## config.mk

```make
export PLATFORM = asap7
export DESIGN_NAME = wb_port_arbiter
export DESIGN_NICKNAME = d
export VERILOG_FILES = /design/src/rtl/wb_port_arbiter_pkg.sv /design/src/rtl/wb_port_arbiter_fifo.sv /design/src/rtl/wb_port_arbiter.sv
export SDC_FILE = /design/constraint.sdc
export NUM_CORES = 1
export LEC_CHECK = 0
export BUFFER_PORTS_ARGS = -buffer_cell BUFx2_ASAP7_75t_R
export CAP_MARGIN = 20
export CORE_ASPECT_RATIO = 1.75
export CORE_UTILIZATION = 50
export CORNER = TC
export DETAILED_ROUTE_END_ITERATION = 10
export GPL_TIMING_DRIVEN = 0
export PLACE_DENSITY = 0.77
export SYNTH_ARGS = -nofsm -noshare
export SYNTH_HDL_FRONTEND = slang
export SYNTH_SLANG_ARGS = --single-unit
```

## constraint.sdc

```tcl
# times in ps, capacitances in fF
create_clock -name clk -period 240 [get_ports clk]
set_input_delay 36 -clock clk [delete_from_list [all_inputs] [get_ports clk]]
set_output_delay 36 -clock clk [all_outputs]
set_load 2 [all_outputs]
```

## src/rtl/wb_port_arbiter_pkg.sv

```systemverilog
// Shared LC-3b register-file types and the writeback-port arbiter state encoding.
package lc3b_types;

   typedef logic [2:0]  lc3b_reg;
   typedef logic [15:0] lc3b_word;

   typedef enum logic {
      NORMAL,
      STARVED
   } wb_arb_state_t;

endpackage

```

## src/rtl/wb_port_arbiter_fifo.sv

```systemverilog
// wb_return_fifo: synchronous FIFO buffering load returns; pops and pushes may share a cycle.
module wb_return_fifo #(
   parameter int unsigned WIDTH = 19,
   parameter int unsigned DEPTH = 2
) (
   input  logic                     clk,
   input  logic                     reset,
   input  logic                     push,
   input  logic [WIDTH-1:0]         push_data,
   input  logic                     pop,
   output logic [WIDTH-1:0]         head,
   output logic [$clog2(DEPTH):0]   count
);

   localparam int unsigned AW = $clog2(DEPTH);
   localparam int unsigned CW = AW + 1;

   logic [WIDTH-1:0] mem [DEPTH];
   logic [AW-1:0]    wr_ptr;
   logic [AW-1:0]    rd_ptr;
   logic             do_push;
   logic             do_pop;

   assign do_push = push && (count != CW'(DEPTH));
   assign do_pop  = pop && (count != '0);
   assign head    = mem[rd_ptr];

   // DEPTH is a power of two, so pointer overflow is the modulo wrap.
   always_ff @(posedge clk) begin
      if (reset) begin
         wr_ptr <= '0;
         rd_ptr <= '0;
         count  <= '0;
      end else begin
         if (do_push) wr_ptr <= wr_ptr + AW'(1);
         if (do_pop)  rd_ptr <= rd_ptr + AW'(1);
         case ({do_push, do_pop})
            2'b10:   count <= count + CW'(1);
            2'b01:   count <= count - CW'(1);
            default: ;
         endcase
      end
   end

   always_ff @(posedge clk) begin
      if (do_push) mem[wr_ptr] <= push_data;
   end

endmodule

```

## src/rtl/wb_port_arbiter.sv

```systemverilog
// Arbitrates the register-file write port between pipeline writeback and buffered load returns.
// Optional statistics counters are enabled by defining WB_PORT_ARBITER_STATS_EN.
module wb_port_arbiter
   import lc3b_types::*;
#(
   parameter int unsigned DATA_WIDTH = 16,
   parameter int unsigned FIFO_DEPTH = 2,
   parameter int unsigned MAX_WAIT   = 3
) (
   input  logic                          clk,
   input  logic                          reset,
   input  logic                          pipe_valid,
   input  lc3b_reg                       pipe_dest,
   input  logic [DATA_WIDTH-1:0]         pipe_data,
   output logic                          pipe_ready,
   input  logic                          mem_valid,
   input  lc3b_reg                       mem_dest,
   input  logic [DATA_WIDTH-1:0]         mem_data,
   output logic                          mem_ready,
   output logic                          rf_we,
   output lc3b_reg                       rf_idx,
   output logic [DATA_WIDTH-1:0]         rf_data,
   output logic                          sb_release,
   output lc3b_reg                       sb_release_idx,
   output logic [$clog2(FIFO_DEPTH):0]   fifo_count
`ifdef WB_PORT_ARBITER_STATS_EN
   ,
   output logic [15:0]                   stat_stall_cycles,
   output logic [15:0]                   stat_drops,
   output logic [15:0]                   stat_forced
`endif
);

   localparam int unsigned CW = $clog2(FIFO_DEPTH) + 1;
   localparam int unsigned WW = $clog2(MAX_WAIT + 1);
   localparam logic [CW-1:0] DEPTH_C  = CW'(FIFO_DEPTH);
   localparam logic [WW-1:0] WAIT_MAX = WW'(MAX_WAIT);

   wb_arb_state_t                state, state_n;
   logic [WW-1:0]                wait_cnt, wait_n;
   logic [DATA_WIDTH+2:0]        head;
   lc3b_reg                      head_dest;
   logic [DATA_WIDTH-1:0]        head_data;
   logic                         fifo_empty;
   logic                         pop;
   logic                         grant_pipe;
   logic                         grant_head;
   logic                         drop;

   assign mem_ready  = (fifo_count < DEPTH_C);
   assign fifo_empty = (fifo_count == '0);
   assign head_dest  = head[DATA_WIDTH+2:DATA_WIDTH];
   assign head_data  = head[DATA_WIDTH-1:0];

   wb_return_fifo #(
      .WIDTH (DATA_WIDTH + 3),
      .DEPTH (FIFO_DEPTH)
   ) u_fifo (
      .clk       (clk),
      .reset     (reset),
      .push      (mem_valid && mem_ready),
      .push_data ({mem_dest, mem_data}),
      .pop       (pop),
      .head      (head),
      .count     (fifo_count)
   );

   always_ff @(posedge clk) begin
      if (reset) begin
         state    <= NORMAL;
         wait_cnt <= '0;
      end else begin
         state    <= state_n;
         wait_cnt <= wait_n;
      end
   end

   always_comb begin
      state_n    = state;
      wait_n     = wait_cnt;
      pipe_ready = (state == NORMAL);
      pop        = 1'b0;
      grant_pipe = 1'b0;
      grant_head = 1'b0;
      drop       = 1'b0;
      case (state)
         NORMAL: begin
            if (pipe_valid) begin
               grant_pipe = 1'b1;
               if (!fifo_empty) begin
                  // Same destination: the buffered load is older, so its write is dead.
                  if (head_dest == pipe_dest) begin
                     drop   = 1'b1;
                     pop    = 1'b1;
                     wait_n = '0;
                  end else if (wait_cnt != WAIT_MAX) begin
                     wait_n = wait_cnt + WW'(1);
                  end
               end
            end else if (!fifo_empty) begin
               grant_head = 1'b1;
               pop        = 1'b1;
               wait_n     = '0;
            end
            if (wait_n == WAIT_MAX) state_n = STARVED;
         end
         STARVED: begin
            grant_head = !fifo_empty;
            pop        = !fifo_empty;
            wait_n     = '0;
            state_n    = NORMAL;
         end
         default: state_n = NORMAL;
      endcase
   end

   always_ff @(posedge clk) begin
      if (reset) begin
         rf_we          <= 1'b0;
         rf_idx         <= '0;
         rf_data        <= '0;
         sb_release     <= 1'b0;
         sb_release_idx <= '0;
      end else begin
         rf_we      <= grant_pipe || grant_head;
         sb_release <= grant_head || drop;
         if (grant_pipe) begin
            rf_idx  <= pipe_dest;
            rf_data <= pipe_data;
         end else if (grant_head) begin
            rf_idx  <= head_dest;
            rf_data <= head_data;
         end
         if (grant_head || drop) sb_release_idx <= head_dest;
      end
   end

`ifdef WB_PORT_ARBITER_STATS_EN
   always_ff @(posedge clk) begin
      if (reset) begin
         stat_stall_cycles <= '0;
         stat_drops        <= '0;
         stat_forced       <= '0;
      end else begin
         if (pipe_valid && !pipe_ready && stat_stall_cycles != '1)
            stat_stall_cycles <= stat_stall_cycles + 16'd1;
         if (drop && stat_drops != '1)
            stat_drops <= stat_drops + 16'd1;
         if (state == STARVED && grant_head && stat_forced != '1)
            stat_forced <= stat_forced + 16'd1;
      end
   end
`endif

endmodule

```

Yosys cells after proc, flatten, opt, wreduce, memory -nomap -nowiden
Memories as Yosys holds them, arrays and structs flattened. A register that Yosys moved wholly into a read port is not among the register bits.
Cells that the tools add are included.
- register bits after elaboration: 31
- latch bits: 0
- RAM bits: 38
- memory bits (read-only): 0
- input port bits: 42
- output and inout port bits: 28
- logic and storage cells: 63
- memories kept: 1
- memories (name ; words ; bits a word ; read ports ; clocked after memory_dff ; write ports ; line ; RTL):
    u_fifo.mem ; 2 ; 19 ; 1 ; 1 ; 1 ; wb_port_arbiter_fifo.sv:18 ; logic [WIDTH-1:0] mem [DEPTH];
- add/sub/neg operators: 5
- multiply operators: 0
- div/mod/pow operators: 0
- magnitude comparators: 1
- equality and inequality tests: 6
- shifts and indexed selects: 0
- multiplexer cells: 29
- bitwise operators: 1
- reductions and logical operators: 10
- operator list (operator ; number):
    2-to-1 mux 16 bit ; 2
    2-to-1 mux 1 bit ; 14
    2-to-1 mux 2 bit ; 6
    one-hot mux 2 bit (2 select lines) ; 2
    2-to-1 mux 3 bit ; 2
    one-hot mux 1 bit (2 select lines) ; 3
    nonzero test 2 bit ; 3
    adder 2 x 1 -> 2 bit (second input constant) ; 2
    == test 2 bit (second input constant) ; 2
    != test 2 bit (second input constant) ; 2
    == test 3 bit ; 1
    logical AND 1 bit ; 3
    adder 1 bit (second input constant) ; 2
    == test 2 x 1 -> 1 bit (second input constant) ; 1
    logical NOT 2 bit ; 1
    logical OR 1 bit ; 2
    less-than comparator 2 bit (second input constant) ; 1
    subtractor 2 x 1 -> 2 bit (second input constant) ; 1
    logical NOT 1 bit ; 1
    inverter 1 bit ; 1

Logic depth before layout (Yosys ltp)
Gate-level depths: netlist of run 1.
- word-level depth: 9
- depth in mapped cells: 7
- mapped depth without buffers: 6

Cells and area by module
A second synthesis of run 1 with hierarchy kept.
- cells, all modules: 389
- area, all modules: 49.951 sq um
- by module, submodules not included (module ; instances ; cells each ; area each (sq um) ; seq. area each (sq um)):
    wb_return_fifo ; 1 ; 214 ; 28.650 ; 12.539
    wb_port_arbiter ; 1 ; 175 ; 21.301 ; 7.873

Least setup slack after synthesis of run 1
Ideal clock, no wire load.
- kind: register to register
- from: register with a tool-made name
- to: register with a tool-made name
- setup time: 18.0 ps
- data arrival time: 249.2 ps
- data required time: 222.0 ps
- slack: -27.3 ps
- cell stages (with the launch flop): 8
- path buffers: 1
- clock period less this slack: 267.3 ps
- path through: DFFHQNx1 -> BUFx6f -> AND2x2 -> AO21x1 -> XOR2x2 -> AO31x2 -> AND4x1 -> AO21x2

==> flow_metrics.py, run 1 <==
metrics = {
    "clocking": {
        "cts.sink_count": 70,
        "ctsHtreeMaxLevel": 3,
        "cts.clk_slew.worst_paths_ps": 22,
        "cts_inserted_buffers": 9,
        "clk_latency_ps": 62,
        "clk_path_buf_depth": 2,
        "cts_tree": "built",
        "clock-root-buffer": "BUFx4",
    },
    "critical_path": {
        "cpMaxStageDelayCell": "DFFHQNx1",
        "worst_ep_required_time_ps": 293,
        "cp_common_cell": "AO21x2",
        "crit_fanout": 7,
        "cp_top_family": "compound AO/OA/AOI/OAI gates",
        "cp.arrival_ps": 326,
        "slowest_delay_ps": 59,
        "reg2reg_slack_ps": -33,
        "critPathKind": "reg2reg",
        "crit_buf_inv": 1,
        "worstPathCellList": "BUFx6f -> AND2x4 -> AO21x2 -> XOR2x2 -> AO31x2 -> AND4x1 -> AO21x2",
        "critPathLaunchType": "flip-flop",
        "crit_path_end_kind": "flip-flop",
    },
    "finish": {
        "drive_gt1_share_pct": 46.88,
        "fin_util_pct": 67.01,
        "finish.net_count": 502,
        "n_antenna_cell": 0,
        "area_delta_synth_final_pct": 31.77,
        "layout_commonest_cell": "BUFx2",
        "final_cell_mix": "BUFx2 (102), DFFHQNx1 (69), INVx1 (49), NOR2x1 (49), AO21x1 (43)",
        "final_design_area_no_fill_sq_um": 59.33,
    },
    "pwr": {
        "internal_power_uw": 900.3,
        "p_comb_share_pct": 36.5,
        "vdd_drop_max_uv": 5238,
        "p_leak_nw": 51.75,
        "power_density_nw_per_um2": 21470,
        "finalPower_mw": 1.274,
        "switchingPower_uw": 373.2,
        "clkPwrFrac_pct": 23.1,
        "pwr-share-seq_pct": 40.4,
        "p_sw_share_pct": 29.31,
    },
    "synth": {
        "syn_area_sq_um": 45.02,
        "synth_compound_area_share_pct": 26.98,
        "ys.flop_type": "DFFHQNx1",
        "synthCells": 347,
        "yosysWarnings": 1,
        "ys_seq_area_share_pct": 45.34,
        "syn_nets": 389,
        "synthSimpleGateAreaFrac_pct": 17.20,
        "synth.area.top_cells": "DFFHQNx1 (45%), OA211x2 (9.8%), NOR2x1 (9.5%)",
        "synth_comb_area_leader": "compound AO/OA/AOI/OAI gates",
        "synth-async-reset-ratio_pct": 0,
        "synthDominantCellAreaShare_pct": 45.34,
        "synth_adder_area_share_pct": 0,
        "synth_top_area_cell": "DFFHQNx1",
        "synth-seq-cells": 70,
        "syn_avg_cell_area_sq_um": 0.1297,
        "synth.distinct_cells": 21,
        "synth-xor-area-share_pct": 1.425,
    },
    "run": {
        "drv_cap": 0,
    },
    "timing": {
        "clock.fmax_mhz": 3657,
        "layout_setup_ws_ps": -33.42,
        "worstMarginPinSlew_ps": 58.32,
        "grt_setup_unrepaired": "yes",
        "fin_crit_ps": 273.4,
        "relSlewSlack_pct": 81.77,
        "worst_hold_slack_ps": 3.672,
        "finalMaxSlewViolations": 0,
        "finalSetupViolCount": 26,
        "post-route-period-util_pct": 113.9,
        "fin_skew_ps": 3.438,
        "hold_viol_final": 0,
    },
    "route": {
        "num_vias": 3440,
        "ant_nets": 0,
        "drc_errors": 0,
        "first_iter_violations": 85,
        "via_per_inst": 6.176,
        "firstDrtPassIters": 3,
        "routedWlPerCell_um": 1.720,
        "wirelength_um": 958,
    },
    "grt": {
        "grt_util_all_layers_pct": 9.008,
        "grt_pass1_vias": 3506,
        "grt_start_max_net_pins": 20,
        "grt_pass1_wl_um": 1517,
        "gr-total-overflow": 0,
    },
    "worst_hold_path": {
        "holdCritPathClass": "in2reg",
        "holdCritStartpoint": "pipe_data[5]",
    },
    "place": {
        "port_buffers": 69,
        "gp_congestion": 0.5668,
        "dp_hpwl_um": 678,
        "postPlaceCellArea_sq_um": 52.91,
    },
    "die": {
        "row_count": 46,
        "die-area_sq_um": 133.5,
        "coreArea_sq_um": 88.53,
        "die_y_um": 14.55,
        "die_w_um": 9.173,
        "initial_utilization_pct": 50.86,
        "io_pins": 70,
    },
    "outcome": {
        "status": "complete, but fails checks",
        "violations": "setup timing",
    },
}
## area by class of cell
| cell class | instances | area [sq um] |
|---|---|---|
| Tap cell | 92 | 2.683 |
| Inverter | 50 | 2.202 |
| Multi-Input combinational cell | 203 | 21.14 |
| Clock buffer | 16 | 2.231 |
| Timing Repair Buffer | 103 | 8.077 |
| Buffer | 23 | 2.566 |
| Sequential cell | 70 | 20.43 |
| Fill cell | 499 | 29.20 |
## cells by family after synthesis
family                    Yosys count
DFF                                70
buffers and inverters              75
and+or+nand+nor                    88
xor gates and xnor gates            4
AOI/OAI and AO/OA                 110
## flip-flops by register name (all words and copies together) (netlist names), named ones only
| name | flops |
|---|---|
| rf_data | 16 |
| rf_idx | 3 |
| rf_we | 1 |
| sb_release | 1 |
| sb_release_idx | 3 |
| state | 1 |
| u_fifo.count | 2 |
| u_fifo.mem | 38 |
| u_fifo.rd_ptr | 1 |
| u_fifo.wr_ptr | 1 |
| wait_cnt | 2 |
## worst register-to-register path, delay by kind of cell (launching register included)
kind	cells	stage delay, ps
simple gates	2	59
buf+inv	1	27
compound gates	3	80
flops	1	59
xor+xnor	1	40
## path summary, 6_finish.rpt
check / endpoint / cells after the start
max reg2reg: flip-flop / 7
max: flip-flop / 7
min: rf_data[5]$_SDFFE_PP0P_ / 2
min reg2reg: state$_SDFF_PP0_ / 1
## power by group through the flow
stage	sequential [mW]	clock (mW)	combinational (mW)
floorplan	0.521	0	0.331
global placement	0.526	0	0.398
detailed placement	0.527	0	0.402
CTS	0.513	0.296	0.458
global route	0.519	0.307	0.486
finish	0.514	0.295	0.465
## metrics by stage
step | setup slack (ps) | setup TNS, ps | std cells
6_report | -33.42 | -477.1 | 557
5_1_grt | -36.44 | -609.5 | 557
4_1_cts | -30.07 | -416.7 | 554
3_5_place_dp | -45.83 | -943.8 | 508
3_3_place_gp | -46.31 | -890.2 | 508
2_1_floorplan | -25.08 | -203.1 | 347
## cell usage after synthesis, types with 3 or more instances
library cell  number
DFFHQNx1          70
INVx1             50
NOR2x1            49
AO21x1            45
OA211x2           38
BUFx2             24
AND2x2            21
AO221x1           16
AND3x1             7
NAND2x1            7
AO21x2             3
AOI21x1            3
XOR2x2             3
## layer usage
layer | vias up | GRT usage, % | wire length (um)
M7 | - | 0 | 0
M6 | 0 | 0 | 0
M5 | 0 | 4.400 | 51
M4 | 64 | 2.260 | 66
M3 | 184 | 20.14 | 508
M2 | 1797 | 16.74 | 331
M1 | 1395 | - | -
## timing repair
item	in CTS	in global routing
hold buffers	19	0
hold endpoints to repair	38	0
gates cloned	2	2
gates resized for setup	25	13
pin swaps	8	7
setup endpoints to repair	47	53
setup buffers	10	3
Power figures use the tool's default switching activity.
==> inputs of run 2 (changes only) <==
- CAP_MARGIN: 20 -> not set
- CORE_ASPECT_RATIO: 1.75 -> 0.5
==> flow_metrics.py, run 2 (same netlist as run 1, synthesis figures left out) <==
metrics = {
    "timing": {
        "finalMaxSlewViolations": 0,
        "clock.fmax_mhz": 3649,
        "worstMarginPinSlew_ps": 58.40,
        "fin_skew_ps": 4.023,
        "layout_setup_ws_ps": -34.07,
        "hold_viol_final": 0,
        "tns_ps": -665.5,
        "fin_crit_ps": 274.1,
        "finalSetupViolCount": 37,
        "post-route-period-util_pct": 114.2,
        "worst_hold_slack_ps": 4.884,
        "grt_setup_unrepaired": "yes",
        "relSlewSlack_pct": 81.75,
    },
    "clocking": {
        "clock-root-buffer": "BUFx4",
        "cts_tree": "built",
        "clk_latency_ps": 65,
        "cts.clk_slew.worst_paths_ps": 23,
        "clk_path_buf_depth": 2,
        "cts.sink_count": 70,
        "cts_inserted_buffers": 9,
        "ctsHtreeMaxLevel": 3,
    },
    "critical_path": {
        "slowest_delay_ps": 60,
        "crit_fanout": 5,
        "crit_path_end_kind": "flip-flop",
        "cp.arrival_ps": 329,
        "reg2regPathDepth": 7,
        "crit_path_end": "u_fifo.rd_ptr$_SDFFE_PP0P_",
        "critPathKind": "reg2reg",
        "critPathLaunchType": "flip-flop",
        "cp_common_cell": "AO21x2",
        "cpMaxStageDelayCell": "DFFHQNx1",
        "r2r_end": "u_fifo.rd_ptr$_SDFFE_PP0P_",
        "worstPathCellList": "BUFx6f -> AND2x4 -> AO21x2 -> XOR2x2 -> AO31x2 -> AND4x1 -> AO21x2",
        "worst_ep_required_time_ps": 295,
        "reg2reg_slack_ps": -34,
        "crit_buf_inv": 1,
        "cp_top_family": "compound AO/OA/AOI/OAI gates",
        "cp_num_cells": 7,
    },
    "outcome": {
        "violations": "setup timing",
        "status": "complete, but fails checks",
    },
    "place": {
        "gp_congestion": 0.5516,
        "place_worst_setup_slack_ps": -44.93,
        "port_buffers": 69,
        "dpl.cell_count": 464,
        "postPlaceCellArea_sq_um": 51.63,
        "dp_hpwl_um": 705.5,
    },
    "pwr": {
        "finalPower_mw": 1.332,
        "vdd_drop_max_uv": 6031,
        "power_density_nw_per_um2": 22640,
        "p_leak_nw": 51.17,
    },
    "finish": {
        "multi_input_area_sq_um": 20.97,
        "fin_util_pct": 67.78,
        "fill_cells": 432,
        "final_cell_mix": "BUFx2 (117), DFFHQNx1 (69), NOR2x1 (49), INVx1 (48), AO21x1 (43)",
        "stdcell_count": 527,
        "seq_area_sq_um": 20.43,
        "layout_commonest_cell": "BUFx2",
        "area_delta_synth_final_pct": 30.63,
        "n_antenna_cell": 0,
        "largest-register": "u_fifo.mem",
        "reg_top3": "u_fifo.mem x38, rf_data x16",
        "finish.net_count": 516,
        "largest_register_ffs": 38,
        "drive_gt1_share_pct": 48.43,
        "final_design_area_no_fill_sq_um": 58.82,
    },
    "route": {
        "wirelength_um": 1030,
        "firstDrtPassIters": 3,
        "num_vias": 3570,
        "drc_errors": 0,
        "routedWlPerCell_um": 1.954,
        "first_iter_violations": 69,
        "via_per_inst": 6.774,
        "ant_nets": 0,
    },
    "die": {
        "die-area_sq_um": 134.3,
        "die_y_um": 8.710,
        "row_count": 24,
        "die_w_um": 15.42,
        "coreArea_sq_um": 86.78,
        "io_pins": 70,
        "initial_utilization_pct": 51.88,
    },
    "grt": {
        "gr-total-overflow": 0,
        "grt_util_all_layers_pct": 9.469,
        "grt_pass1_wl_um": 1581,
        "grt_pass1_vias": 3319,
        "grt_start_max_net_pins": 20,
    },
    "worst_hold_path": {
        "holdCritPathClass": "in2reg",
    },
    "run": {
        "drv_cap": 0,
    },
}
## run 2: cell count changes in the layout (fill, tap and decap cells not counted), moves of 2 or more
cell and change:
BUFx2 +15, BUFx6f -5, BUFx4f +3, INVx3 +3
AND2x2 +2, AND2x4 -2, BUFx10 -2, BUFx12f -2
BUFx24 +2, BUFx3 +2
## run 2: worst min-delay path by stage
stage,slack (ps),to,start,cells past startpoint
6_report,5,rf_idx[1]$_SDFFE_PP0P_,pipe_dest[1],2
5_1_grt,0.4,rf_idx[1]$_SDFFE_PP0P_,pipe_dest[1],2
4_1_cts,0.3,rf_data[13]$_SDFFE_PP0P_,pipe_data[13],2
3_5_place_dp,56,state$_SDFF_PP0_,wait_cnt[1]$_SDFF_PP0_,1
3_3_place_gp,55,state$_SDFF_PP0_,wait_cnt[1]$_SDFF_PP0_,1
2_1_floorplan,44,u_fifo.mem[0][0]$_DFFE_PP_,mem_data[0],1
## run 2: worst register-to-register path, stage by stage, from the launching register on
cell and delay (ps):
DFFHQNx1 60, BUFx6f 26, AND2x4 20, AO21x2 30
XOR2x2 42, AO31x2 31, AND4x1 37, AO21x2 20
## run 2: timing repair
action                     4_1_cts  5_1_grt
setup buffers                    6        5
pin swaps                        7        5
cloned                           2        0
setup endpoints to repair       47       60
hold endpoints to repair        38       17
hold buffers                    19       17
gates resized for setup         21        9
## run 2: area by class of cell
class / count / share of cell area, %
inverter: 50 / 3.818
clock buffer: 15 / 4.536
buffer: 23 / 3.694
clock inverter: 1 / 0.1239
multi-input combinational: 203 / 35.65
timing repair buffer: 117 / 15.07
sequential: 70 / 34.73
tap: 48 / 2.380
## run 2: power breakdown
part / internal [mW] / switching (mW) / leakage [nW]
clock network: 0.225 / 0.128 / 3.88
registers: 0.464 / 0.0504 / 16.0
logic: 0.255 / 0.210 / 31.3
## run 2: metal layers
layer | wire [um] | GRT usage, % | part of all wire [%] | up-vias
M7 | 0 | 0 | 0 | -
M2 | 396 | 21.57 | 38 | 1860
M1 | - | - | - | 1423
M4 | 106 | 3.848 | 10 | 69
M3 | 469 | 16.57 | 46 | 216
M6 | 1 | 0 | 0.097 | 0
M5 | 57 | 4.483 | 5.5 | 2
==> inputs of run 3 (changes only) <==
- REMOVE_ABC_BUFFERS: not set -> 1
==> flow_metrics.py, run 3 (same netlist as run 1, synthesis figures left out) <==
metrics = {
    "critical_path": {
        "slowest_delay_ps": 75,
        "critPathKind": "reg2reg",
        "crit_buf_inv": 0,
        "cp.arrival_ps": 322,
        "critPathLaunchType": "flip-flop",
        "cpMaxStageDelayCell": "DFFHQNx2",
        "crit_path_end_kind": "flip-flop",
        "cp_top_family": "compound AO/OA/AOI/OAI gates",
        "worst_ep_required_time_ps": 292,
        "cp_common_cell": "AO21x2",
        "crit_fanout": 6,
        "worstPathCellList": "AND2x2 -> AO21x2 -> XOR2x2 -> AO31x2 -> AND4x1 -> AO21x2",
    },
    "worst_hold_path": {
        "holdCritPathClass": "in2reg",
    },
    "route": {
        "routedWlPerCell_um": 1.940,
        "via_per_inst": 6.791,
        "m2_length_um": 352,
        "firstDrtPassIters": 4,
        "wl_m4_um": 118,
        "first_iter_violations": 105,
        "drc_errors": 0,
        "dr_wl_m3_um": 468,
        "ant_nets": 0,
        "wirelength_um": 1003,
        "num_vias": 3511,
    },
    "run": {
        "drv_cap": 0,
    },
    "timing": {
        "fin_skew_ps": 3.798,
        "grt_setup_unrepaired": "yes",
        "worstMarginPinSlew_ps": 151.3,
        "layout_setup_ws_ps": -30.05,
        "relSlewSlack_pct": 52.71,
        "finalSetupViolCount": 26,
        "post-route-period-util_pct": 112.5,
        "hold_viol_final": 0,
        "clock.fmax_mhz": 3703,
        "fin_crit_ps": 270.0,
        "worst_hold_slack_ps": 3.208,
        "finalMaxSlewViolations": 0,
    },
    "die": {
        "coreArea_sq_um": 86.78,
        "initial_utilization_pct": 51.88,
        "die_w_um": 15.42,
        "die_y_um": 8.710,
        "io_pins": 70,
        "die-area_sq_um": 134.3,
        "row_count": 24,
    },
    "finish": {
        "finish.net_count": 506,
        "n_antenna_cell": 0,
        "reg_top3": "u_fifo.mem x38, rf_data x16",
        "largest_register_ffs": 38,
        "largest-register": "u_fifo.mem",
        "drive_gt1_share_pct": 48.19,
        "layout_commonest_cell": "BUFx2",
        "fill_cells": 416,
        "area_delta_synth_final_pct": 29.50,
        "final_cell_mix": "BUFx2 (105), DFFHQNx1 (67), INVx1 (48), NOR2x1 (48), AO21x1 (43)",
        "fin_util_pct": 67.19,
    },
    "outcome": {
        "violations": "setup timing",
        "status": "complete, but fails checks",
    },
    "clocking": {
        "clk_latency_ps": 64,
        "cts_tree": "built",
        "cts.sink_count": 70,
        "cts_inserted_buffers": 9,
        "cts.clk_slew.worst_paths_ps": 23,
        "clock-root-buffer": "BUFx4",
        "ctsHtreeMaxLevel": 3,
        "clk_path_buf_depth": 2,
    },
    "grt": {
        "m2_usage_pct": 18.56,
        "grt_pass1_wl_um": 1528,
        "grt_util_all_layers_pct": 8.962,
        "grt_pass1_vias": 3329,
        "use_m4_pct": 3.096,
        "gr-total-overflow": 0,
        "grtUsagem3_pct": 17.55,
        "grt_start_max_net_pins": 42,
        "top_usage_layer": "M2",
    },
    "place": {
        "gp_congestion": 0.5022,
        "port_buffers": 69,
        "dp_hpwl_um": 580.1,
    },
    "pwr": {
        "finalPower_mw": 1.274,
        "p_leak_nw": 50.70,
        "power_density_nw_per_um2": 21860,
        "vdd_drop_max_uv": 6110,
    },
}
==> run 3: metal layers <==
layer,up-vias,part of all wire [%]
M1,1405,-
M2,1805,35
M3,240,47
M4,61,12
M5,0,6.4
M6,0,0
M7,-,0
==> run 3: area by class of cell <==
| class | count | area, sq um | area share, % |
|---|---|---|---|
| Multi-Input combinational cell | 205 | 21.67 | 37.16 |
| Sequential cell | 70 | 20.46 | 35.08 |
| Timing Repair Buffer | 128 | 10.28 | 17.63 |
| Inverter | 50 | 2.260 | 3.876 |
| Clock buffer | 13 | 2.027 | 3.476 |
| Tap cell | 48 | 1.400 | 2.401 |
| Clock inverter | 3 | 0.2187 | 0.3751 |
==> run 3: metrics by stage <==
step,setup slack [ps],cells,instance area (sq um),TNS [ps]
finish,-30.05,517,58.31,-548.5
detailed placement,-170.9,441,49.91,-7553
floorplan,-110.7,322,43.13,-5923
global placement,-165.2,439,49.56,-9046
global route,-34.00,517,58.31,-678.1
CTS,-38.34,495,55.99,-632.8
==> run 3: path summary, 6_finish.rpt <==
path / startpoint / slack, ps / to / cells past startpoint
max: flip-flop / -30 / u_fifo.rd_ptr$_SDFFE_PP0P_ / 6
min: pipe_data[7] / 3 / rf_data[7]$_SDFFE_PP0P_ / 2
max reg2reg: flip-flop / -30 / u_fifo.rd_ptr$_SDFFE_PP0P_ / 6
min reg2reg: wait_cnt[1]$_SDFF_PP0_ / 56 / state$_SDFF_PP0_ / 1
==> run 3: worst register-to-register path, stage delays in order, from the launching register on <==
cell and delay [ps]:
DFFHQNx2 75, AND2x2 30, AO21x2 27, XOR2x2 39, AO31x2 31, AND4x1 37
AO21x2 20
==> run 3: timing repair <==
| action | 4_1_cts | 5_1_grt |
|---|---|---|
| hold endpoints to repair | 39 | 15 |
| resized for setup | 16 | 12 |
| hold buffers | 20 | 15 |
| gates cloned | 3 | 1 |
| endpoints found under the setup margin | 72 | 42 |
| pin swaps | 16 | 7 |
| setup buffers | 15 | 6 |
==> run 3: report_power, final <==
part | switching [mW] | internal [mW]
logic | 0.202 | 0.252
clock network | 0.129 | 0.170
registers | 0.0555 | 0.465
total | 0.387 | 0.887
